**src/rtl/load_store_unit_if.sv**
```systemverilog
`default_nettype none

`ifndef WORD_SIZE
`define WORD_SIZE 32
`endif

// ============================================================================
//  Module      : load_store_unit_if
//  Description : Bundles the pipeline request/response signals and the
//                data-memory bus of the load/store unit.
//  Revision    : 1.0  initial release
// ============================================================================
interface load_store_unit_if #(
    parameter int WORD_SIZE = `WORD_SIZE
) ();
    // Pipeline side
    logic                 i_req;
    logic                 i_we;
    logic [2:0]           i_funct3;
    logic [WORD_SIZE-1:0] i_addr;
    logic [WORD_SIZE-1:0] i_wdata;
    logic [WORD_SIZE-1:0] o_rdata;
    logic                 o_busy;
    logic                 o_done;
    logic                 o_err;
    // Data-memory side
    logic [WORD_SIZE-1:0] o_dm_Addr;
    logic [WORD_SIZE-1:0] o_dm_Wd;
    logic                 o_dm_Wen;
    logic                 o_dm_Ren;
    logic [WORD_SIZE-1:0] i_dm_Rd;

    // Load/store unit view
    modport slave (
        input  i_req, i_we, i_funct3, i_addr, i_wdata, i_dm_Rd,
        output o_rdata, o_busy, o_done, o_err,
               o_dm_Addr, o_dm_Wd, o_dm_Wen, o_dm_Ren
    );

    // Pipeline plus memory view
    modport master (
        output i_req, i_we, i_funct3, i_addr, i_wdata, i_dm_Rd,
        input  o_rdata, o_busy, o_done, o_err,
               o_dm_Addr, o_dm_Wd, o_dm_Wen, o_dm_Ren
    );
endinterface

`default_nettype wire

```
**src/rtl/load_store_unit.sv**
```systemverilog
`default_nettype none

`ifndef WORD_SIZE
`define WORD_SIZE 32
`endif

// ============================================================================
//  Module      : load_store_unit
//  Description : RV32I load/store sequencer. Loads read one word and extract
//                the addressed lane; byte/halfword stores do a
//                read-modify-write; misaligned or illegal accesses complete
//                immediately with an error and no memory traffic.
//  Revision    : 1.0  initial release
// ============================================================================
module load_store_unit #(
    parameter int WORD_SIZE = `WORD_SIZE
) (
    input  logic              i_clk,
    input  logic              i_rst_n,
    load_store_unit_if.slave  bus
);

    localparam logic [1:0] c_IDLE = 2'd0;
    localparam logic [1:0] c_RD   = 2'd1;
    localparam logic [1:0] c_WR   = 2'd2;
    localparam logic [1:0] c_DONE = 2'd3;

    localparam logic [2:0] c_F3_B  = 3'b000;
    localparam logic [2:0] c_F3_H  = 3'b001;
    localparam logic [2:0] c_F3_W  = 3'b010;
    localparam logic [2:0] c_F3_BU = 3'b100;
    localparam logic [2:0] c_F3_HU = 3'b101;

    logic [1:0]           r_state;
    logic                 r_we;
    logic [2:0]           r_funct3;
    logic [WORD_SIZE-1:0] r_addr;
    logic [WORD_SIZE-1:0] r_wdata;
    logic [WORD_SIZE-1:0] r_merge;
    logic [WORD_SIZE-1:0] r_rdata;
    logic                 r_err;

    logic                 w_req_err;
    logic [7:0]           w_ld_byte;
    logic [15:0]          w_ld_half;
    logic [WORD_SIZE-1:0] w_load_val;
    logic [WORD_SIZE-1:0] w_store_word;

    // Flag illegal width codes, stores with an unsigned code, and misalignment
    always_comb begin
        w_req_err = 1'b0;
        case (bus.i_funct3)
            c_F3_B:  w_req_err = 1'b0;
            c_F3_H:  w_req_err = bus.i_addr[0];
            c_F3_W:  w_req_err = |bus.i_addr[1:0];
            c_F3_BU: w_req_err = bus.i_we;
            c_F3_HU: w_req_err = bus.i_we | bus.i_addr[0];
            default: w_req_err = 1'b1;
        endcase
    end

    // Pick the addressed little-endian lane of the read word and extend it
    always_comb begin
        w_ld_byte  = bus.i_dm_Rd[{r_addr[1:0], 3'b000} +: 8];
        w_ld_half  = bus.i_dm_Rd[{r_addr[1], 4'b0000} +: 16];
        w_load_val = bus.i_dm_Rd;
        case (r_funct3)
            c_F3_B:  w_load_val = {{(WORD_SIZE-8){w_ld_byte[7]}}, w_ld_byte};
            c_F3_H:  w_load_val = {{(WORD_SIZE-16){w_ld_half[15]}}, w_ld_half};
            c_F3_BU: w_load_val = {{(WORD_SIZE-8){1'b0}}, w_ld_byte};
            c_F3_HU: w_load_val = {{(WORD_SIZE-16){1'b0}}, w_ld_half};
            default: w_load_val = bus.i_dm_Rd;
        endcase
    end

    // Build the write word: replace only the target lane(s) of the merged word
    always_comb begin
        w_store_word = r_merge;
        case (r_funct3)
            c_F3_B:  w_store_word[{r_addr[1:0], 3'b000} +: 8] = r_wdata[7:0];
            c_F3_H:  w_store_word[{r_addr[1], 4'b0000} +: 16] = r_wdata[15:0];
            default: w_store_word = r_wdata;
        endcase
    end

    // Access sequencer; reset aborts any access in flight
    always_ff @(posedge i_clk or negedge i_rst_n) begin
        if (!i_rst_n) begin
            r_state  <= c_IDLE;
            r_we     <= 1'b0;
            r_funct3 <= 3'b000;
            r_addr   <= '0;
            r_wdata  <= '0;
            r_merge  <= '0;
            r_rdata  <= '0;
            r_err    <= 1'b0;
        end else begin
            case (r_state)
                c_IDLE: begin
                    if (bus.i_req) begin
                        r_we     <= bus.i_we;
                        r_funct3 <= bus.i_funct3;
                        r_addr   <= bus.i_addr;
                        r_wdata  <= bus.i_wdata;
                        r_err    <= w_req_err;
                        r_rdata  <= '0;
                        if (w_req_err) begin
                            r_state <= c_DONE;
                        end else if (bus.i_we && (bus.i_funct3 == c_F3_W)) begin
                            r_state <= c_WR;
                        end else begin
                            r_state <= c_RD;
                        end
                    end
                end
                c_RD: begin
                    if (r_we) begin
                        r_merge <= bus.i_dm_Rd;
                        r_state <= c_WR;
                    end else begin
                        r_rdata <= w_load_val;
                        r_state <= c_DONE;
                    end
                end
                c_WR:    r_state <= c_DONE;
                c_DONE:  r_state <= c_IDLE;
                default: r_state <= c_IDLE;
            endcase
        end
    end

    assign bus.o_busy    = (r_state != c_IDLE);
    assign bus.o_done    = (r_state == c_DONE);
    assign bus.o_err     = r_err;
    assign bus.o_rdata   = r_rdata;
    assign bus.o_dm_Ren  = (r_state == c_RD);
    assign bus.o_dm_Wen  = (r_state == c_WR);
    assign bus.o_dm_Addr = {r_addr[WORD_SIZE-1:2], 2'b00};
    assign bus.o_dm_Wd   = (r_state == c_WR) ? w_store_word : '0;

endmodule

`default_nettype wire
```
**src/flat_wrapper.sv**
```systemverilog
// flat-port wrapper written by rule: the top's interface ports become plain ports
module load_store_unit_flat 
#(
    parameter int WORD_SIZE = `WORD_SIZE
)
  (i_clk, i_rst_n, bus_i_req, bus_i_we, bus_i_funct3, bus_i_addr, bus_i_wdata, bus_i_dm_Rd, bus_o_rdata, bus_o_busy, bus_o_done, bus_o_err, bus_o_dm_Addr, bus_o_dm_Wd, bus_o_dm_Wen, bus_o_dm_Ren);
  load_store_unit_if #(.WORD_SIZE(WORD_SIZE)) bus_i ();
  input  logic i_clk;
  input  logic i_rst_n;
  input wire logic [$bits(bus_i.i_req)-1:0] bus_i_req;
  input wire logic [$bits(bus_i.i_we)-1:0] bus_i_we;
  input wire logic [$bits(bus_i.i_funct3)-1:0] bus_i_funct3;
  input wire logic [$bits(bus_i.i_addr)-1:0] bus_i_addr;
  input wire logic [$bits(bus_i.i_wdata)-1:0] bus_i_wdata;
  input wire logic [$bits(bus_i.i_dm_Rd)-1:0] bus_i_dm_Rd;
  output wire logic [$bits(bus_i.o_rdata)-1:0] bus_o_rdata;
  output wire logic [$bits(bus_i.o_busy)-1:0] bus_o_busy;
  output wire logic [$bits(bus_i.o_done)-1:0] bus_o_done;
  output wire logic [$bits(bus_i.o_err)-1:0] bus_o_err;
  output wire logic [$bits(bus_i.o_dm_Addr)-1:0] bus_o_dm_Addr;
  output wire logic [$bits(bus_i.o_dm_Wd)-1:0] bus_o_dm_Wd;
  output wire logic [$bits(bus_i.o_dm_Wen)-1:0] bus_o_dm_Wen;
  output wire logic [$bits(bus_i.o_dm_Ren)-1:0] bus_o_dm_Ren;
  assign bus_i.i_req = bus_i_req;
  assign bus_i.i_we = bus_i_we;
  assign bus_i.i_funct3 = bus_i_funct3;
  assign bus_i.i_addr = bus_i_addr;
  assign bus_i.i_wdata = bus_i_wdata;
  assign bus_i.i_dm_Rd = bus_i_dm_Rd;
  assign bus_o_rdata = bus_i.o_rdata;
  assign bus_o_busy = bus_i.o_busy;
  assign bus_o_done = bus_i.o_done;
  assign bus_o_err = bus_i.o_err;
  assign bus_o_dm_Addr = bus_i.o_dm_Addr;
  assign bus_o_dm_Wd = bus_i.o_dm_Wd;
  assign bus_o_dm_Wen = bus_i.o_dm_Wen;
  assign bus_o_dm_Ren = bus_i.o_dm_Ren;
  load_store_unit #(.WORD_SIZE(WORD_SIZE)) u_core (.i_clk(i_clk), .i_rst_n(i_rst_n), .bus(bus_i));
endmodule
```
**config.mk**
```make
export PLATFORM = ihp-sg13g2
export DESIGN_NAME = load_store_unit_flat
export DESIGN_NICKNAME = d
export VERILOG_FILES = /design/src/rtl/load_store_unit_if.sv /design/src/rtl/load_store_unit.sv /design/src/flat_wrapper.sv
export SDC_FILE = /design/constraint.sdc
export NUM_CORES = 1
export LEC_CHECK = 0
export BUFFER_PORTS_ARGS = -buffer_cell sg13g2_buf_1
export CAP_MARGIN = 20
export CORE_MARGIN = 18
export CORE_UTILIZATION = 27
export CTS_CLUSTER_DIAMETER = 40
export DETAILED_ROUTE_END_ITERATION = 7
export SYNTH_ARGS = -nofsm -noshare
export SYNTH_HDL_FRONTEND = slang
export SYNTH_SLANG_ARGS = --single-unit
```
**constraint.sdc**
```tcl
create_clock -name i_clk -period 2.5 [get_ports i_clk]
set_clock_uncertainty 0.05 [all_clocks]
set_input_delay 0.5 -clock i_clk [delete_from_list [all_inputs] [get_ports i_clk]]
set_output_delay 0.5 -clock i_clk [all_outputs]
set_load 0.02 [all_outputs]
```
==> results of run 1 <==
==> placed cells by master, fill, tap and decap left out, drive strengths merged <==
master / instances
a21o: 9
o21ai: 22
and2: 2
dfrbpq: 135
or2: 1
a21oi: 31
nand3b: 2
a221oi: 9
nor3: 11
nor2b: 11
nand2: 57
inv: 20
tielo: 2
a22oi: 58
nand2b: 12
nor4: 1
buf: 323
nand3: 6
nor2: 30
mux2: 119
==> cell type report <==
cell class                 instances  share of cell area [%]
multi-input combinational        381                   31.03
clock buffer                      49                   10.12
clock inverter                     7                  0.2565
tie                                2                 0.09770
timing repair buffer             274                   13.50
sequential                       135                   44.52
inverter                          13                  0.4763
==> metal layers <==
| layer | wire length (um) | GRT usage (%) | vias up |
|---|---|---|---|
| Metal2 | 16310 | 17.01 | 2462 |
| Metal4 | 1514 | 0.3552 | 0 |
| Metal5 | 0 | 0 | - |
| Metal3 | 14900 | 11.67 | 163 |
| Metal1 | - | - | 2737 |
==> registers in the layout (all words and copies together) (netlist names) <==
name,flops
u_core.r_wdata,32
u_core.r_merge,32
u_core.bus.o_rdata,32
u_core.r_state,2
u_core.bus.o_err,1
u_core.r_addr,32
u_core.r_funct3,3
u_core.r_we,1
==> worst min-delay path: stages, from the launching register on <==
cell and delay (ps):
dfrbpq_1 170, nand3_1 40, o21ai_1 40
==> cells by family after synthesis <==
family | synth area share [%]
simple gates | 8.975
other cells | 0.06013
compound gates | 11.32
flops | 54.80
mux | 17.89
buf+inv | 6.961
==> synth_stat cells <==
cell type | count | area (um2)
nand2b_1 | 12 | 108.9
inv_1 | 13 | 70.76
nand2_2 | 1 | 10.89
nor4_1 | 1 | 10.89
nor2_1 | 28 | 203.2
mux2_1 | 119 | 2159
a221oi_1 | 9 | 130.6
a21oi_1 | 29 | 263.1
and2_1 | 2 | 18.14
buf_1 | 45 | 326.6
buf_8 | 3 | 70.76
nand2_1 | 56 | 406.4
nand3_1 | 6 | 54.43
buf_4 | 10 | 145.2
or2_1 | 1 | 9.072
nor2b_1 | 9 | 81.65
tielo | 1 | 7.258
a21o_1 | 9 | 114.3
buf_2 | 20 | 181.4
a22oi_1 | 58 | 629.2
a21oi_2 | 2 | 29.03
nor3_2 | 1 | 16.33
nand3b_1 | 2 | 25.40
o21ai_1 | 22 | 199.6
nor2_2 | 2 | 21.77
buf_16 | 1 | 45.36
nor2b_2 | 2 | 25.40
nor3_1 | 10 | 90.72
dfrbpq_1 | 135 | 6613
==> report_power, final <==
part           internal (uW)  switching, uW
sequential              4340            481
combinational           1360           1820
clock                   1900            810
total                   7610           3110
==> final timing paths <==
| kind | to | slack (ps) | cells past startpoint |
|---|---|---|---|
| min | u_core.bus.o_rdata[6] | 240 | 2 |
| max in group asynchronous | u_core.bus.o_rdata[25] | 1290 | 4 |
| max | bus_o_dm_Wd[21] | 280 | 6 |
| min in group asynchronous | u_core.r_wdata[16] | 640 | 2 |
| min reg2reg | u_core.bus.o_rdata[6] | 240 | 2 |
| max reg2reg | u_core.bus.o_rdata[21] | 860 | 7 |
==> metrics by stage <==
step	area, um2	std cells	setup WS (ps)	power, uW	utilization [%]
after floorplan	12080	610	971.5	7081	-
after global placement	13310	805	722.9	8037	30.32
after detailed placement	13310	805	685.8	8060	30.32
after CTS	14860	861	270.5	10800	33.83
after global routing	14860	861	88.20	11270	33.83
final	14860	861	280.3	10720	33.83
==> out/qor.txt, run 1 <==
Failing checks - fanout limit
Avg Synthesized Cell Area - 19.82 um2
Grt ovf - 0
Max_cap viols - 0
Die height - 247.4 um
Total negative slack - 0 ps
Synth Register Bits - 135
Final wirelength - 32.73 mm
Placer congestion estimate - 0.5497
Vias in the first global route - 5762
Vias/cell - 6.228
Largest net degree at the start of global routing - 17
Crit path from - u_core.r_addr[0]
Yosys warns - 1
Hold Crit Class - register to register
Clock Path Buffers - 3
PD cells - 721.7 mW/mm2
Worst hold start - u_core.bus.o_rdata[6]
Initial antenna violation count - 0
CTS H-tree depth - 5
Worst Path Required - 1950 ps
First-pass GRT wire length - 47.09 mm
CTS Buf Count - 49
CTS root buf - buf_8
Hold slack - 239.3 ps
Clk sinks - 135
CTS Hold Bufs - 0
Reg-to-reg startpoint - u_core.r_addr[1]
Area grow syn2layout - 23.07%
Setup crit end kind - primary output
Slowest cell on the critical path - nand2_1
Placement row count - 55
RSZ-0062 raised after global routing - false
Worst path arrival time - 1670 ps
DR WL/cell - 38.02 um
Post-CTS Setup Repair Bufs - 0
DP HPWL - 26.92 mm
CTS tree - built
Startpoint types - register
Die Area - 0.06123 mm2
Area of the multi-input gates - 0.004610 mm2
Crit-path cells - nand2b_1, nand2_1, mux2_1, nor2_1, nor3_1, buf_1
FF/Latch Area - 0.006613 mm2
Layout Nets - 959
Die width - 247.4 um
P_leak - 1.910 uW
Pins over their fanout limit - 1
Ant diodes - 0
IO buf count - 201
Reg clk slew, reported paths - 30 ps
Worst path max stage delay - 350 ps
Clock latency on the worst-skew pair - 380 ps
VDD IR max - 20110 uV
Least-Margin Pin Slew - 378.4 ps
Relative max-transition margin - 84.91%
Register area share after synthesis - 54.80%
Final Max Tran Viols - 0
# IOs - 204
Library cells used by synthesis - 29
Gate Count Post-Synth - 609
Fmax - 450.5 MHz
Endpoints failing hold - 0
Router iterations before antenna repair - 5
Area of the core - 0.04391 mm2
Synthesized area - 0.01207 mm2
Final Critical Period - 2220 ps
Iter 0 DRT Violations - 335
Worst-path fanout max - 8
Routed Antenna Nets - 0
Initial Utilization - 27.49%
Post-CTS sizing - 0
# Taps - 0
Status - complete, but fails checks
Vias - 5362
Buf/Inv on CP - 1
Layout cell share with drive strength beyond 1 - 7.317%
Final Cycle Share - 88.79%
Layout filler cell count - 2818
DRC Markers - 0
Gr usage total - 7.113%
CP top delay family - simple AND/OR/NAND/NOR gates
WS Path Type - register to primary output
# setup viols final - 0
Note: power is estimated with default switching activity, not from simulation.
==> run 2: changes to the inputs <==
- SETUP_SLACK_MARGIN: unset -> 0.2
- clock period: 2.5 -> 2.27 ns (I/O delays scaled with it)
==> out/qor.txt, run 2 (synthesized netlist as in run 1, its figures left out) <==
Status - complete, but fails checks (unchanged)
Failing checks - fanout limit (unchanged)
Placer congestion estimate - 0.5462 (was 0.5497)
DRC Markers - 0 (unchanged)
FF/Latch Area - 0.006619 mm2 (was 0.006613 mm2)
Die width - 247.4 um (unchanged)
DR WL/cell - 37.91 um (was 38.02 um)
Least-Margin Pin Slew - 313.8 ps (was 378.4 ps)
Die Area - 0.06123 mm2 (unchanged)
PD cells - 795.4 mW/mm2 (was 721.7 mW/mm2)
Worst path arrival time - 1480 ps (was 1670 ps)
CTS Hold Bufs - 0 (unchanged)
Pins over their fanout limit - 1 (unchanged)
Worst Path Required - 1770 ps (was 1950 ps)
Fmax - 503.9 MHz
Most frequent CP cell - buf_1
Vias - 5457 (was 5362)
Total Power - 11990 uW (was 10720 uW)
Final Max Tran Viols - 0 (unchanged)
Vias/cell - 6.251 (was 6.228)
Area of the multi-input gates - 0.004630 mm2 (was 0.004610 mm2)
Slowest cell on the critical path - dfrbpq_2 (was nand2_1)
Gr usage total - 7.155% (was 7.113%)
# Taps - 0 (unchanged)
WS Path Type - register to primary output (unchanged)
Relative max-transition margin - 87.48% (was 84.91%)
Grt ovf - 0 (unchanged)
Vias in the first global route - 5757 (was 5762)
Hold Crit Class - primary input to register (was register to register)
Layout filler cell count - 2804 (was 2818)
Endpoints failing hold - 0 (unchanged)
Ant diodes - 0 (unchanged)
Most frequent cells in the layout - 257 x buf_1, 132 x dfrbpq_1, 119 x mux2_1, 58 x a22oi_1, 55 x nand2_1 (was 268 x buf_1, 135 x dfrbpq_1, 119 x mux2_1, 58 x a22oi_1, 56 x nand2_1)
Clk sinks - 135 (unchanged)
Startpoint types - register (unchanged)
Area grow syn2layout - 24.88% (was 23.07%)
Reg clk slew, reported paths - 30 ps (about the same)
Router iterations before antenna repair - 4 (was 5)
Most common cell after layout, fill and taps aside - buf_1 (unchanged)
Final Cycle Share - 87.43%
Iter 0 DRT Violations - 371 (was 335)
Crit-path cells - or2_2, buf_1, buf_4, a221oi_1, a21oi_1, nor2_1, buf_1 (was nand2b_1, nand2_1, mux2_1, nor2_1, nor3_1, buf_1)
Layout Nets - 971 (was 959)
CTS H-tree depth - 5 (unchanged)
Initial antenna violation count - 0 (unchanged)
Final wirelength - 33.10 mm (was 32.73 mm)
CTS tree - built (unchanged)
Clock latency on the worst-skew pair - 370 ps (was 380 ps)
# IOs - 204 (unchanged)
Max_cap viols - 0 (unchanged)
Die height - 247.4 um (unchanged)
Layout cell share with drive strength beyond 1 - 11.00% (was 7.317%)
CTS Buf Count - 49 (unchanged)
RSZ-0062 raised after global routing - false (unchanged)
Area of the core - 0.04391 mm2 (unchanged)
IO buf count - 201 (unchanged)
Final Critical Period - 1985 ps
# setup viols final - 0 (unchanged)
First-pass GRT wire length - 47.25 mm (was 47.09 mm)
Clock Path Buffers - 3 (unchanged)
DP HPWL - 27.04 mm (was 26.92 mm)
CTS root buf - buf_8 (unchanged)
Worst path max stage delay - 220 ps (was 350 ps)
Largest net degree at the start of global routing - 17 (unchanged)
Initial Utilization - 27.49% (unchanged)
Routed Antenna Nets - 0 (unchanged)
VDD IR max - 8351 uV (was 20110 uV)
Setup crit end kind - primary output (unchanged)
Total negative slack - 0 ps (unchanged)
Placement row count - 55 (unchanged)
Worst-path fanout max - 8 (unchanged)
P_leak - 1.903 uW (was 1.910 uW)
run 2: cell types whose count changed in the layout (fill, tap and decap cells not counted), moves of 2 or more:
| cell | before | now |
|---|---|---|
| dfrbpq_1 | 135 | 132 |
| buf_8 | 33 | 35 |
| buf_2 | 5 | 20 |
| buf_4 | 1 | 7 |
| dfrbpq_2 | 0 | 3 |
| buf_1 | 268 | 257 |
run 2: power breakdown:
group	switching [uW]	internal, uW
registers	529	4790
clock network	894	2100
logic	2050	1620
run 2: through the flow:
step	utilization (%)	setup WS [ps]	area, um2	std cells	hold slack, ps
2_1_floorplan	-	787.5	12080	610	247.0
3_3_place_gp	30.37	555.4	13340	804	227.0
3_5_place_dp	30.37	518.6	13340	804	232.1
4_1_cts	33.98	208.8	14920	862	187.8
5_1_grt	34.33	199.4	15070	873	158.5
6_report	34.33	285.4	15070	873	215.1
run 2: final timing paths:
check | slack (ps) | cells after the start | to | startpoint
min | 220 | 2 | u_core.r_addr[10] | bus_i_addr[10]
max in group asynchronous | 1180 | 4 | u_core.r_merge[12] | i_rst_n
max | 290 | 7 | bus_o_dm_Wd[29] | u_core.r_funct3[1]
max reg2reg | 740 | 8 | u_core.bus.o_rdata[18] | u_core.r_addr[1]
min in group asynchronous | 570 | 2 | u_core.r_merge[19] | i_rst_n
min reg2reg | 240 | 2 | u_core.bus.o_rdata[5] | u_core.bus.o_rdata[5]
run 2: final cells by class:
| cell class | instances | area share, % |
|---|---|---|
| flip-flops and latches | 135 | 43.91 |
| multi-input cells | 381 | 30.72 |
| repair buffers | 286 | 14.56 |
| clock buffers | 49 | 9.978 |
| inverters | 13 | 0.4815 |
| clock inverters | 7 | 0.2528 |
| tie cells | 2 | 0.09629 |
run 2: critical path, delay by kind of cell, from the launching register on:
kind | cells | cell delay (ps)
buffers and inverters | 3 | 380
AOI/OAI and AO/OA | 2 | 260
and+or+nand+nor | 2 | 240
DFF | 1 | 220
run 2: routing by layer:
| metal | part of all wire, % | wire, um | global-route usage, % | vias up |
|---|---|---|---|---|
| Metal1 | - | - | - | 2753 |
| Metal2 | 49 | 16350 | 17.17 | 2551 |
| Metal3 | 45 | 14910 | 11.49 | 153 |
| Metal4 | 5.5 | 1829 | 0.6180 | 0 |
| Metal5 | 0 | 0 | 0 | - |
run 2: what timing repair did:
item | in CTS | in global routing
setup buffers | 2 | 11
gates resized for setup | 7 | 15
pin swaps | 2 | 6
endpoints found under the hold margin | 0 | 0
endpoints found under the setup margin | 23 | 29
